==> config.mk <==
export PLATFORM = ihp-sg13g2
export DESIGN_NAME = uart_receiver_parity
export DESIGN_NICKNAME = d
export VERILOG_FILES = /design/src/rtl/uart_receiver_parity.sv
export SDC_FILE = /design/constraint.sdc
export NUM_CORES = 1
export LEC_CHECK = 0
export ABC_CLOCK_PERIOD_IN_PS = 1450
export BUFFER_PORTS_ARGS = -buffer_cell sg13g2_buf_2
export CORE_MARGIN = 20
export CORE_UTILIZATION = 57
export CTS_CLUSTER_DIAMETER = 40
export DETAILED_ROUTE_END_ITERATION = 8
export PLACE_DENSITY = 0.8
export SYNTH_ARGS = -nofsm -noshare
export SYNTH_HDL_FRONTEND = slang
export SYNTH_SLANG_ARGS = --single-unit
==> constraint.sdc <==
create_clock -name clk -period 1.45 [get_ports clk]
set_clock_uncertainty 0.2 [all_clocks]
set_input_delay 0.2175 -clock clk [delete_from_list [all_inputs] [get_ports clk]]
set_output_delay 0.2175 -clock clk [all_outputs]
set_load 0.005 [all_outputs]
==> src/rtl/uart_receiver_parity.sv <==
`default_nettype none
// ============================================================================
// Module   : uart_receiver_parity
// Brief    : UART receive stage. The frame is 1 start bit, 8 data bits sent
//            LSB first, an optional even-parity bit and 1 stop bit. Frames
//            are recovered with a fixed oversampling clock. The byte is held
//            with parity, framing and overrun status until the host acks it.
// Revision : 1.0 - initial release
// ============================================================================
module uart_receiver_parity #(
  parameter int CLKS_PER_BIT = 16,
  parameter int PARITY_EN    = 1
) (
  input  logic       clk,
  input  logic       rst,
  input  logic       rx,
  input  logic       ack,
  output logic [7:0] dout,
  output logic       valid,
  output logic       parity_err,
  output logic       frame_err,
  output logic       overrun,
  output logic       busy
);

  localparam int              c_CW      = $clog2(CLKS_PER_BIT);
  localparam logic [c_CW-1:0] c_LAST    = c_CW'(CLKS_PER_BIT - 1);
  localparam logic [c_CW-1:0] c_HALF_M1 = c_CW'(CLKS_PER_BIT / 2 - 1);
  localparam logic [c_CW-1:0] c_ONE     = c_CW'(1);

  typedef enum logic [2:0] {
    S_IDLE   = 3'd0,
    S_START  = 3'd1,
    S_DATA   = 3'd2,
    S_PARITY = 3'd3,
    S_STOP   = 3'd4
  } state_t;

  state_t          r_state;
  state_t          w_state_next;
  logic            r_rx_meta;
  logic            r_rx_s;
  logic [c_CW-1:0] r_cnt;
  logic [2:0]      r_bit_idx;
  logic [7:0]      r_shift;
  logic            r_par_bit;
  logic [7:0]      r_dout;
  logic            r_valid;
  logic            r_parity_err;
  logic            r_frame_err;
  logic            r_overrun;

  logic            w_cnt_clr;
  logic            w_bit_clr;
  logic            w_bit_inc;
  logic            w_shift_en;
  logic            w_par_en;
  logic            w_done;
  logic            w_tick;
  logic            w_half;

  assign w_tick = (r_cnt == c_LAST);
  assign w_half = (r_cnt == c_HALF_M1);

  // Two-flop synchronizer; the line idles high so both stages reset to 1.
  always_ff @(posedge clk or negedge rst) begin
    if (!rst) begin
      r_rx_meta <= 1'b1;
      r_rx_s    <= 1'b1;
    end else begin
      r_rx_meta <= rx;
      r_rx_s    <= r_rx_meta;
    end
  end

  // Frame state register.
  always_ff @(posedge clk or negedge rst) begin
    if (!rst) begin
      r_state <= S_IDLE;
    end else begin
      r_state <= w_state_next;
    end
  end

  // Next-state decode and per-cycle datapath strobes.
  always_comb begin
    w_state_next = r_state;
    w_cnt_clr    = 1'b0;
    w_bit_clr    = 1'b0;
    w_bit_inc    = 1'b0;
    w_shift_en   = 1'b0;
    w_par_en     = 1'b0;
    w_done       = 1'b0;
    case (r_state)
      S_IDLE: begin
        if (!r_rx_s) begin
          w_state_next = S_START;
          w_cnt_clr    = 1'b1;
        end
      end
      S_START: begin
        if (w_half) begin
          w_cnt_clr = 1'b1;
          if (!r_rx_s) begin
            w_state_next = S_DATA;
            w_bit_clr    = 1'b1;
          end else begin
            // Line went high again before mid-bit: glitch, not a start bit.
            w_state_next = S_IDLE;
          end
        end
      end
      S_DATA: begin
        if (w_tick) begin
          w_shift_en = 1'b1;
          w_cnt_clr  = 1'b1;
          if (r_bit_idx == 3'd7) begin
            w_state_next = (PARITY_EN != 0) ? S_PARITY : S_STOP;
          end else begin
            w_bit_inc = 1'b1;
          end
        end
      end
      S_PARITY: begin
        if (w_tick) begin
          w_par_en     = 1'b1;
          w_cnt_clr    = 1'b1;
          w_state_next = S_STOP;
        end
      end
      S_STOP: begin
        if (w_tick) begin
          w_done       = 1'b1;
          w_cnt_clr    = 1'b1;
          w_state_next = S_IDLE;
        end
      end
      default: begin
        w_state_next = S_IDLE;
        w_cnt_clr    = 1'b1;
      end
    endcase
  end

  // Bit-timing counter, data bit index, shift register and parity capture.
  always_ff @(posedge clk or negedge rst) begin
    if (!rst) begin
      r_cnt     <= '0;
      r_bit_idx <= 3'd0;
      r_shift   <= 8'h00;
      r_par_bit <= 1'b0;
    end else begin
      if (w_cnt_clr) begin
        r_cnt <= '0;
      end else if (r_state != S_IDLE) begin
        r_cnt <= r_cnt + c_ONE;
      end
      if (w_bit_clr) begin
        r_bit_idx <= 3'd0;
      end else if (w_bit_inc) begin
        r_bit_idx <= r_bit_idx + 3'd1;
      end
      if (w_shift_en) begin
        r_shift <= {r_rx_s, r_shift[7:1]};
      end
      if (w_par_en) begin
        r_par_bit <= r_rx_s;
      end
    end
  end

  // Host-facing byte and status; a completing frame takes priority over ack.
  always_ff @(posedge clk or negedge rst) begin
    if (!rst) begin
      r_dout       <= 8'h00;
      r_valid      <= 1'b0;
      r_parity_err <= 1'b0;
      r_frame_err  <= 1'b0;
      r_overrun    <= 1'b0;
    end else if (w_done) begin
      r_dout       <= r_shift;
      r_valid      <= 1'b1;
      r_parity_err <= (PARITY_EN != 0) && (r_par_bit != (^r_shift));
      r_frame_err  <= ~r_rx_s;
      if (r_valid && !ack) begin
        r_overrun <= 1'b1;
      end
    end else if (ack && r_valid) begin
      r_valid   <= 1'b0;
      r_overrun <= 1'b0;
    end
  end

  assign dout       = r_dout;
  assign valid      = r_valid;
  assign parity_err = r_parity_err;
  assign frame_err  = r_frame_err;
  assign overrun    = r_overrun;
  assign busy       = (r_state != S_IDLE);

endmodule
`default_nettype wire

==> flow_results.xml, run 1 <==
<?xml version="1.0" encoding="UTF-8"?>
<metrics>
  <group name="cts">
    <metric name="clock_tree.htree_level_count" unit="">3</metric>
    <metric name="cts.sink_count" unit="">33</metric>
    <metric name="insertion_delay" unit="ns">0.23</metric>
    <metric name="cts.clk_slew.worst_paths" unit="ns">0.06</metric>
    <metric name="cts-root-buf" unit="">sg13g2_buf_2</metric>
    <metric name="cts-buffers-inserted" unit="">9</metric>
    <metric name="cts_tree" unit="">done</metric>
    <metric name="cts_max_path_buffers" unit="">2</metric>
  </group>
  <group name="placement">
    <metric name="io_buffer_count" unit="">16</metric>
    <metric name="placedInstanceArea" unit="um^2">2920</metric>
    <metric name="placedCellCount" unit="">158</metric>
    <metric name="placement.setup.worst_slack" unit="ns">0.107</metric>
    <metric name="gp_congestion" unit="">0.491</metric>
    <metric name="detailedPlacementHpwl" unit="um">3170</metric>
  </group>
  <group name="grt">
    <metric name="maximum_number_of_pins_on_one_net_before_global_route_repair" unit="">9</metric>
    <metric name="grt_antenna_before_repair" unit="">0</metric>
    <metric name="grt_first_pass_wirelength" unit="um">6840</metric>
    <metric name="global_route.overflow_total" unit="">0</metric>
    <metric name="grt_pass1_vias" unit="">1087</metric>
    <metric name="grt_util_all_layers" unit="%">5.29</metric>
  </group>
  <group name="layout">
    <metric name="drive_gt1_share" unit="%">16.5</metric>
    <metric name="n_antenna_cell" unit="">0</metric>
    <metric name="final_nets" unit="">175</metric>
    <metric name="fin_cells" unit="">176</metric>
    <metric name="fill_cells" unit="">180</metric>
    <metric name="finalInstanceArea" unit="um^2">3080</metric>
    <metric name="final_cell_mix" unit="">33 x sg13g2_dfrbpq_1, 28 x sg13g2_buf_2, 17 x sg13g2_mux2_1</metric>
    <metric name="area_growth_syn_to_layout" unit="%">11.7</metric>
    <metric name="layout.cells.most_common" unit="">sg13g2_dfrbpq_1</metric>
    <metric name="finish.utilization" unit="%">69.3</metric>
  </group>
  <group name="synth">
    <metric name="seq_area_frac_synth" unit="%">58.7</metric>
    <metric name="mapped_avg_cell_area" unit="um^2">20.1</metric>
    <metric name="synthesis.nets" unit="">141</metric>
    <metric name="synth_compound_gate_area_share" unit="%">6.98</metric>
    <metric name="synthXorXnorAreaFrac" unit="%">6.32</metric>
    <metric name="synthSimpleGateAreaFrac" unit="%">13.0</metric>
    <metric name="synth.lib_cells_used.distinct" unit="">23</metric>
    <metric name="post_synth_mux_area_share" unit="%">11.2</metric>
    <metric name="yosys_warnings" unit="">1</metric>
    <metric name="ys_seq_elements" unit="">33</metric>
    <metric name="synth_comb_area_leader" unit="">simple AND/OR/NAND/NOR gates</metric>
    <metric name="synthesis.instances" unit="">137</metric>
    <metric name="cell_area_synth" unit="um^2">2760</metric>
    <metric name="synth-main-ff-cell" unit="">sg13g2_dfrbpq_1</metric>
  </group>
  <group name="run">
    <metric name="cap_violations" unit="">0</metric>
  </group>
  <group name="timing">
    <metric name="fraction_of_the_cycle_the_final_worst_path_needs" unit="%">94.1</metric>
    <metric name="aggregate_negative_setup_slack" unit="ns">0</metric>
    <metric name="timing.max_slew.rel_slack" unit="%">90.8</metric>
    <metric name="finalHoldViolCount" unit="">0</metric>
    <metric name="timing_worst_slew_pin_value" unit="ns">0.231</metric>
    <metric name="layout_setup_ws" unit="ns">0.0860</metric>
    <metric name="final-max-slew-violation-count" unit="">0</metric>
    <metric name="layout_min_cycle_time" unit="ns">1.36</metric>
    <metric name="whs" unit="ns">0.00345</metric>
    <metric name="fmaxAchievable" unit="MHz">733</metric>
    <metric name="setup_viol" unit="">0</metric>
    <metric name="rsz0062_at_grt" unit="">false</metric>
    <metric name="fanout_violations" unit="">0</metric>
  </group>
  <group name="floorplan">
    <metric name="rows" unit="">17</metric>
    <metric name="die_width" unit="um">110</metric>
    <metric name="fp.dieArea" unit="um^2">12000</metric>
    <metric name="fp.dieH" unit="um">110</metric>
    <metric name="core_region_area" unit="um^2">4440</metric>
    <metric name="tap-cell-count" unit="">0</metric>
    <metric name="floorplan.initialDensity" unit="%">62.1</metric>
    <metric name="io-pin-count" unit="">17</metric>
  </group>
  <group name="worst_setup_path">
    <metric name="worst_ep_required_time" unit="ns">1.37</metric>
    <metric name="critical_path.startpoint_type" unit="">flop</metric>
    <metric name="critical_path_peak_fanout" unit="">8</metric>
    <metric name="timing.critical_path.to_type" unit="">flop</metric>
    <metric name="timing.critical_path.arrival" unit="ns">1.28</metric>
    <metric name="criticalPathCategory" unit="">reg -&gt; reg</metric>
  </group>
  <group name="worst_hold_path">
    <metric name="class_of_the_most_critical_hold_timing_path" unit="">reg -&gt; reg</metric>
  </group>
  <group name="power">
    <metric name="fin_total_pwr" unit="mW">2.03</metric>
    <metric name="p_per_area" unit="nW/um^2">660</metric>
    <metric name="leakagePower" unit="nW">107</metric>
    <metric name="vdd_drop_max" unit="mV">5.24</metric>
  </group>
  <group name="route">
    <metric name="postRouteAntennaNets" unit="">0</metric>
    <metric name="routed_wire_length_per_instance" unit="um">23.8</metric>
    <metric name="first_pass_iters" unit="">4</metric>
    <metric name="dr.first_iter.drc_count" unit="">53</metric>
    <metric name="vias_per_cell" unit="">6.16</metric>
    <metric name="routed_wirelength" unit="um">4190</metric>
    <metric name="post-route-drc-count" unit="">0</metric>
    <metric name="route.vias.total" unit="">1084</metric>
  </group>
  <group name="outcome">
    <metric name="run_status" unit="">finished clean</metric>
  </group>
</metrics>
## worst paths after layout
kind | to | from | cells past startpoint | slack [ns]
max | r_shift[1] | r_cnt[0] | 4 | 0.09
min | r_rx_s | r_rx_meta | 0 | 0.003
max reg2reg | r_shift[1] | r_cnt[0] | 4 | 0.09
min reg2reg | r_rx_s | r_rx_meta | 0 | 0.003
max in group asynchronous | dout[0] | rst | 2 | 0.73
min in group asynchronous | dout[3] | rst | 1 | 0.02
## flip-flops by register name (all words and copies together) (netlist names), 3 cells and up
name       flops
r_state        3
dout           8
r_bit_idx      3
r_cnt          4
r_shift        8
## cells by family (layout without fill, tap and decap cells)
group,after synthesis,in the layout
XOR/XNOR,12,12
AO/OA/AOI/OAI,20,20
buffers and inverters,14,53
AND/OR/NAND/NOR,41,41
multiplexers,17,17
flip-flops,33,33
## worst max-delay path, cell delays in order, from the launching register on
cell             delay (ns)
sg13g2_dfrbpq_1        0.23
sg13g2_and4_1          0.24
sg13g2_nand3_1         0.24
sg13g2_buf_2           0.20
sg13g2_mux2_1          0.15
## power breakdown
part	internal [mW]	total, mW	switching (mW)
Combinational	0.128	0.290	0.162
Sequential	1.35	1.40	0.0544
Clock	0.136	0.343	0.206
## synth_stat cells (2+ instances only)
| library cell | instances | area [um^2] |
|---|---|---|
| sg13g2_and4_1 | 2 | 29.0 |
| sg13g2_nand2_1 | 11 | 79.8 |
| sg13g2_buf_4 | 2 | 29.0 |
| sg13g2_nand4_1 | 2 | 21.8 |
| sg13g2_buf_1 | 5 | 36.3 |
| sg13g2_mux2_1 | 17 | 308 |
| sg13g2_nand3_1 | 4 | 36.3 |
| sg13g2_a221oi_1 | 2 | 29.0 |
| sg13g2_xnor2_1 | 9 | 131 |
| sg13g2_dfrbpq_1 | 33 | 1620 |
| sg13g2_o21ai_1 | 10 | 90.7 |
| sg13g2_inv_1 | 6 | 32.7 |
| sg13g2_xor2_1 | 3 | 43.5 |
| sg13g2_nor2_1 | 11 | 79.8 |
| sg13g2_nor3_1 | 3 | 27.2 |
| sg13g2_a21oi_1 | 8 | 72.6 |
| sg13g2_and2_1 | 3 | 27.2 |
## layout make-up
class	count	area, um^2	share of cell area (%)
Clock inverter	7	38.1	1.24
Multi-Input combinational cell	90	1030	33.5
Clock buffer	9	81.6	2.65
Timing Repair Buffer	31	278	9.02
Sequential cell	33	1620	52.5
Inverter	6	32.7	1.06
## metal layers
metal / global-route usage, % / part of all wire, % / wire [um]
Metal3: 8.51 / 44 / 1860
Metal5: 0 / 0 / 0
Metal4: 0.199 / 3.0 / 127
Metal2: 13.1 / 53 / 2210
## repair_timing
item / in CTS / in global routing
gates resized for setup: 0 / 2
hold buffers: 2 / 0
setup endpoints to repair: 0 / 2
hold endpoints to repair: 3 / 0
setup buffers: 0 / 0
Note: power is estimated with default switching activity, not from simulation.
==> run 2: changes to the inputs <==
==> constraint.sdc (replaced) <==
create_clock -name clk -period 1.45 [get_ports clk]
set_clock_uncertainty 0.2 [all_clocks]
set_input_delay 0.2175 -clock clk [delete_from_list [all_inputs] [get_ports clk]]
set_output_delay 0.2175 -clock clk [all_outputs]
set_load 0.05 [all_outputs]
==> run 2 against run 1 <==
Hold slack did not move. Critical path depth did not move. Utilization rose by 0.49 points. First-iteration DRC count fell by 19%. Largest cell class unchanged. Largest power group unchanged.
==> flow_results.xml, run 2 (same netlist as run 1, synthesis figures left out) <==
<?xml version="1.0" encoding="UTF-8"?>
<metrics>
  <group name="power">
    <metric name="p_per_area" unit="nW/um^2">660</metric>
    <metric name="vdd_drop_max" unit="mV">5.33</metric>
    <metric name="leakagePower" unit="nW">105</metric>
    <metric name="fin_total_pwr" unit="mW">2.05</metric>
  </group>
  <group name="route">
    <metric name="postRouteAntennaNets" unit="">0</metric>
    <metric name="routed_wirelength" unit="um">4230</metric>
    <metric name="vias_per_cell" unit="">6.13</metric>
    <metric name="routed_wire_length_per_instance" unit="um">23.7</metric>
    <metric name="first_pass_iters" unit="">4</metric>
    <metric name="dr.first_iter.drc_count" unit="">43</metric>
    <metric name="route.vias.total" unit="">1092</metric>
    <metric name="post-route-drc-count" unit="">0</metric>
  </group>
  <group name="cts">
    <metric name="cts.clk_slew.worst_paths" unit="ns">0.06</metric>
    <metric name="cts.sink_count" unit="">33</metric>
    <metric name="clock_tree.htree_level_count" unit="">3</metric>
    <metric name="cts-buffers-inserted" unit="">9</metric>
    <metric name="cts_max_path_buffers" unit="">2</metric>
    <metric name="cts_tree" unit="">done</metric>
    <metric name="cts-root-buf" unit="">sg13g2_buf_2</metric>
    <metric name="insertion_delay" unit="ns">0.23</metric>
  </group>
  <group name="layout">
    <metric name="n_antenna_cell" unit="">0</metric>
    <metric name="final_nets" unit="">177</metric>
    <metric name="drive_gt1_share" unit="%">16.9</metric>
    <metric name="layout.cells.most_common" unit="">sg13g2_dfrbpq_1</metric>
    <metric name="final_cell_mix" unit="">33 x sg13g2_dfrbpq_1, 28 x sg13g2_buf_2, 17 x sg13g2_mux2_1</metric>
    <metric name="area_growth_syn_to_layout" unit="%">12.5</metric>
  </group>
  <group name="timing">
    <metric name="rsz0062_at_grt" unit="">false</metric>
    <metric name="timing.max_slew.rel_slack" unit="%">90.8</metric>
    <metric name="fanout_violations" unit="">0</metric>
    <metric name="layout_setup_ws" unit="ns">0.0894</metric>
    <metric name="timing_worst_slew_pin_value" unit="ns">0.231</metric>
    <metric name="whs" unit="ns">0.00345</metric>
    <metric name="layout_min_cycle_time" unit="ns">1.36</metric>
    <metric name="aggregate_negative_setup_slack" unit="ns">0</metric>
    <metric name="finalHoldViolCount" unit="">0</metric>
    <metric name="final-max-slew-violation-count" unit="">0</metric>
    <metric name="fraction_of_the_cycle_the_final_worst_path_needs" unit="%">93.8</metric>
    <metric name="setup_viol" unit="">0</metric>
    <metric name="fmaxAchievable" unit="MHz">735</metric>
  </group>
  <group name="grt">
    <metric name="global_route.overflow_total" unit="">0</metric>
    <metric name="grt_first_pass_wirelength" unit="um">6840</metric>
    <metric name="grt_antenna_before_repair" unit="">0</metric>
    <metric name="grt_util_all_layers" unit="%">5.29</metric>
    <metric name="maximum_number_of_pins_on_one_net_before_global_route_repair" unit="">9</metric>
    <metric name="grt_pass1_vias" unit="">1087</metric>
  </group>
  <group name="worst_setup_path">
    <metric name="critPathMaxStageDelay" unit="ns">0.24</metric>
    <metric name="critical_path.startpoint_type" unit="">flop</metric>
    <metric name="rrSetupSlack" unit="ns">0.09</metric>
    <metric name="timing.critical_path.to_type" unit="">flop</metric>
    <metric name="cp.buffers_inverters" unit="">1</metric>
    <metric name="destination_of_the_worst_register_to_register_timing_path" unit="">r_shift[1]</metric>
    <metric name="regToRegStartpoint" unit="">r_cnt[0]</metric>
    <metric name="criticalPathCategory" unit="">reg -&gt; reg</metric>
    <metric name="critical_path_peak_fanout" unit="">8</metric>
    <metric name="crit_path_top_delay_cell" unit="">sg13g2_and4_1</metric>
    <metric name="timing.critical_path.arrival" unit="ns">1.28</metric>
    <metric name="worst_ep_required_time" unit="ns">1.37</metric>
    <metric name="path_cells" unit="">and4_1 &gt; nand3_1 &gt; buf_2 &gt; mux2_1</metric>
    <metric name="worst_r2r_path_depth" unit="">4</metric>
    <metric name="critical-path-top-delay-family" unit="">simple AND/OR/NAND/NOR gates</metric>
  </group>
  <group name="floorplan">
    <metric name="rows" unit="">17</metric>
    <metric name="floorplan.initialDensity" unit="%">62.1</metric>
    <metric name="fp.dieH" unit="um">110</metric>
    <metric name="io-pin-count" unit="">17</metric>
    <metric name="die_width" unit="um">110</metric>
    <metric name="tap-cell-count" unit="">0</metric>
    <metric name="core_region_area" unit="um^2">4440</metric>
    <metric name="fp.dieArea" unit="um^2">12000</metric>
  </group>
  <group name="placement">
    <metric name="gp_congestion" unit="">0.491</metric>
    <metric name="io_buffer_count" unit="">16</metric>
    <metric name="detailedPlacementHpwl" unit="um">3170</metric>
    <metric name="placement.setup.worst_slack" unit="ns">0.107</metric>
  </group>
  <group name="run">
    <metric name="cap_violations" unit="">0</metric>
  </group>
  <group name="worst_hold_path">
    <metric name="holdCritStartpoint" unit="">r_rx_meta</metric>
    <metric name="class_of_the_most_critical_hold_timing_path" unit="">reg -&gt; reg</metric>
    <metric name="hold_path_end" unit="">r_rx_s</metric>
    <metric name="worst_hold_path.num_cells" unit="">0</metric>
  </group>
  <group name="outcome">
    <metric name="run_status" unit="">finished clean</metric>
  </group>
</metrics>
run 2: changes by cell type in the layout (fill, tap and decap cells not counted), sizes merged:
cell	change
buf	+2
run 2: final cells by class:
| type | instances | area (um^2) |
|---|---|---|
| sequential | 33 | 1620 |
| inverter | 6 | 32.7 |
| multi-input combinational | 90 | 1030 |
| timing repair buffer | 33 | 299 |
| clock buffer | 9 | 81.6 |
| fill | 181 | 1340 |
| clock inverter | 7 | 38.1 |
run 2: repair_timing:
| action | 4_1_cts | 5_1_grt |
|---|---|---|
| gates resized for setup | 0 | 3 |
| setup buffers | 0 | 2 |
| hold endpoints to repair | 3 | 0 |
| hold buffers | 2 | 0 |
| endpoints found under the setup margin | 0 | 2 |
run 2: per-layer routing:
metal,track usage (%),vias to the layer above,wire length (um)
Metal1,-,566,-
Metal2,13.1,496,2220
Metal3,8.51,30,1870
Metal4,0.199,0,137
Metal5,0,-,0
run 2: how the worst max path moves through the flow:
stage               startpoint         end  slack, ns  cells past startpoint
floorplan           r_state[0]    r_cnt[2]       0.19                      7
global placement      r_cnt[0]  r_shift[4]       0.16                      4
detailed placement    r_cnt[0]     overrun       0.11                      6
CTS                 r_state[1]        busy       0.02                      3
global route          r_cnt[2]     overrun       0.04                      6
finish                r_cnt[0]  r_shift[1]       0.09                      4
run 2: stage by stage:
stage                     util [%]  instances  instance area (um^2)
final                         69.8        178                  3100
after global routing          69.8        178                  3100
after CTS                     69.2        176                  3080
after detailed placement      65.8        158                  2920
after global placement        65.8        158                  2920
after floorplan                  -        137                  2760
run 2: report_power, final:
part / internal, mW / switching, mW / total (mW)
registers: 1.35 / 0.0538 / 1.40
logic: 0.134 / 0.171 / 0.305
clock network: 0.136 / 0.206 / 0.343
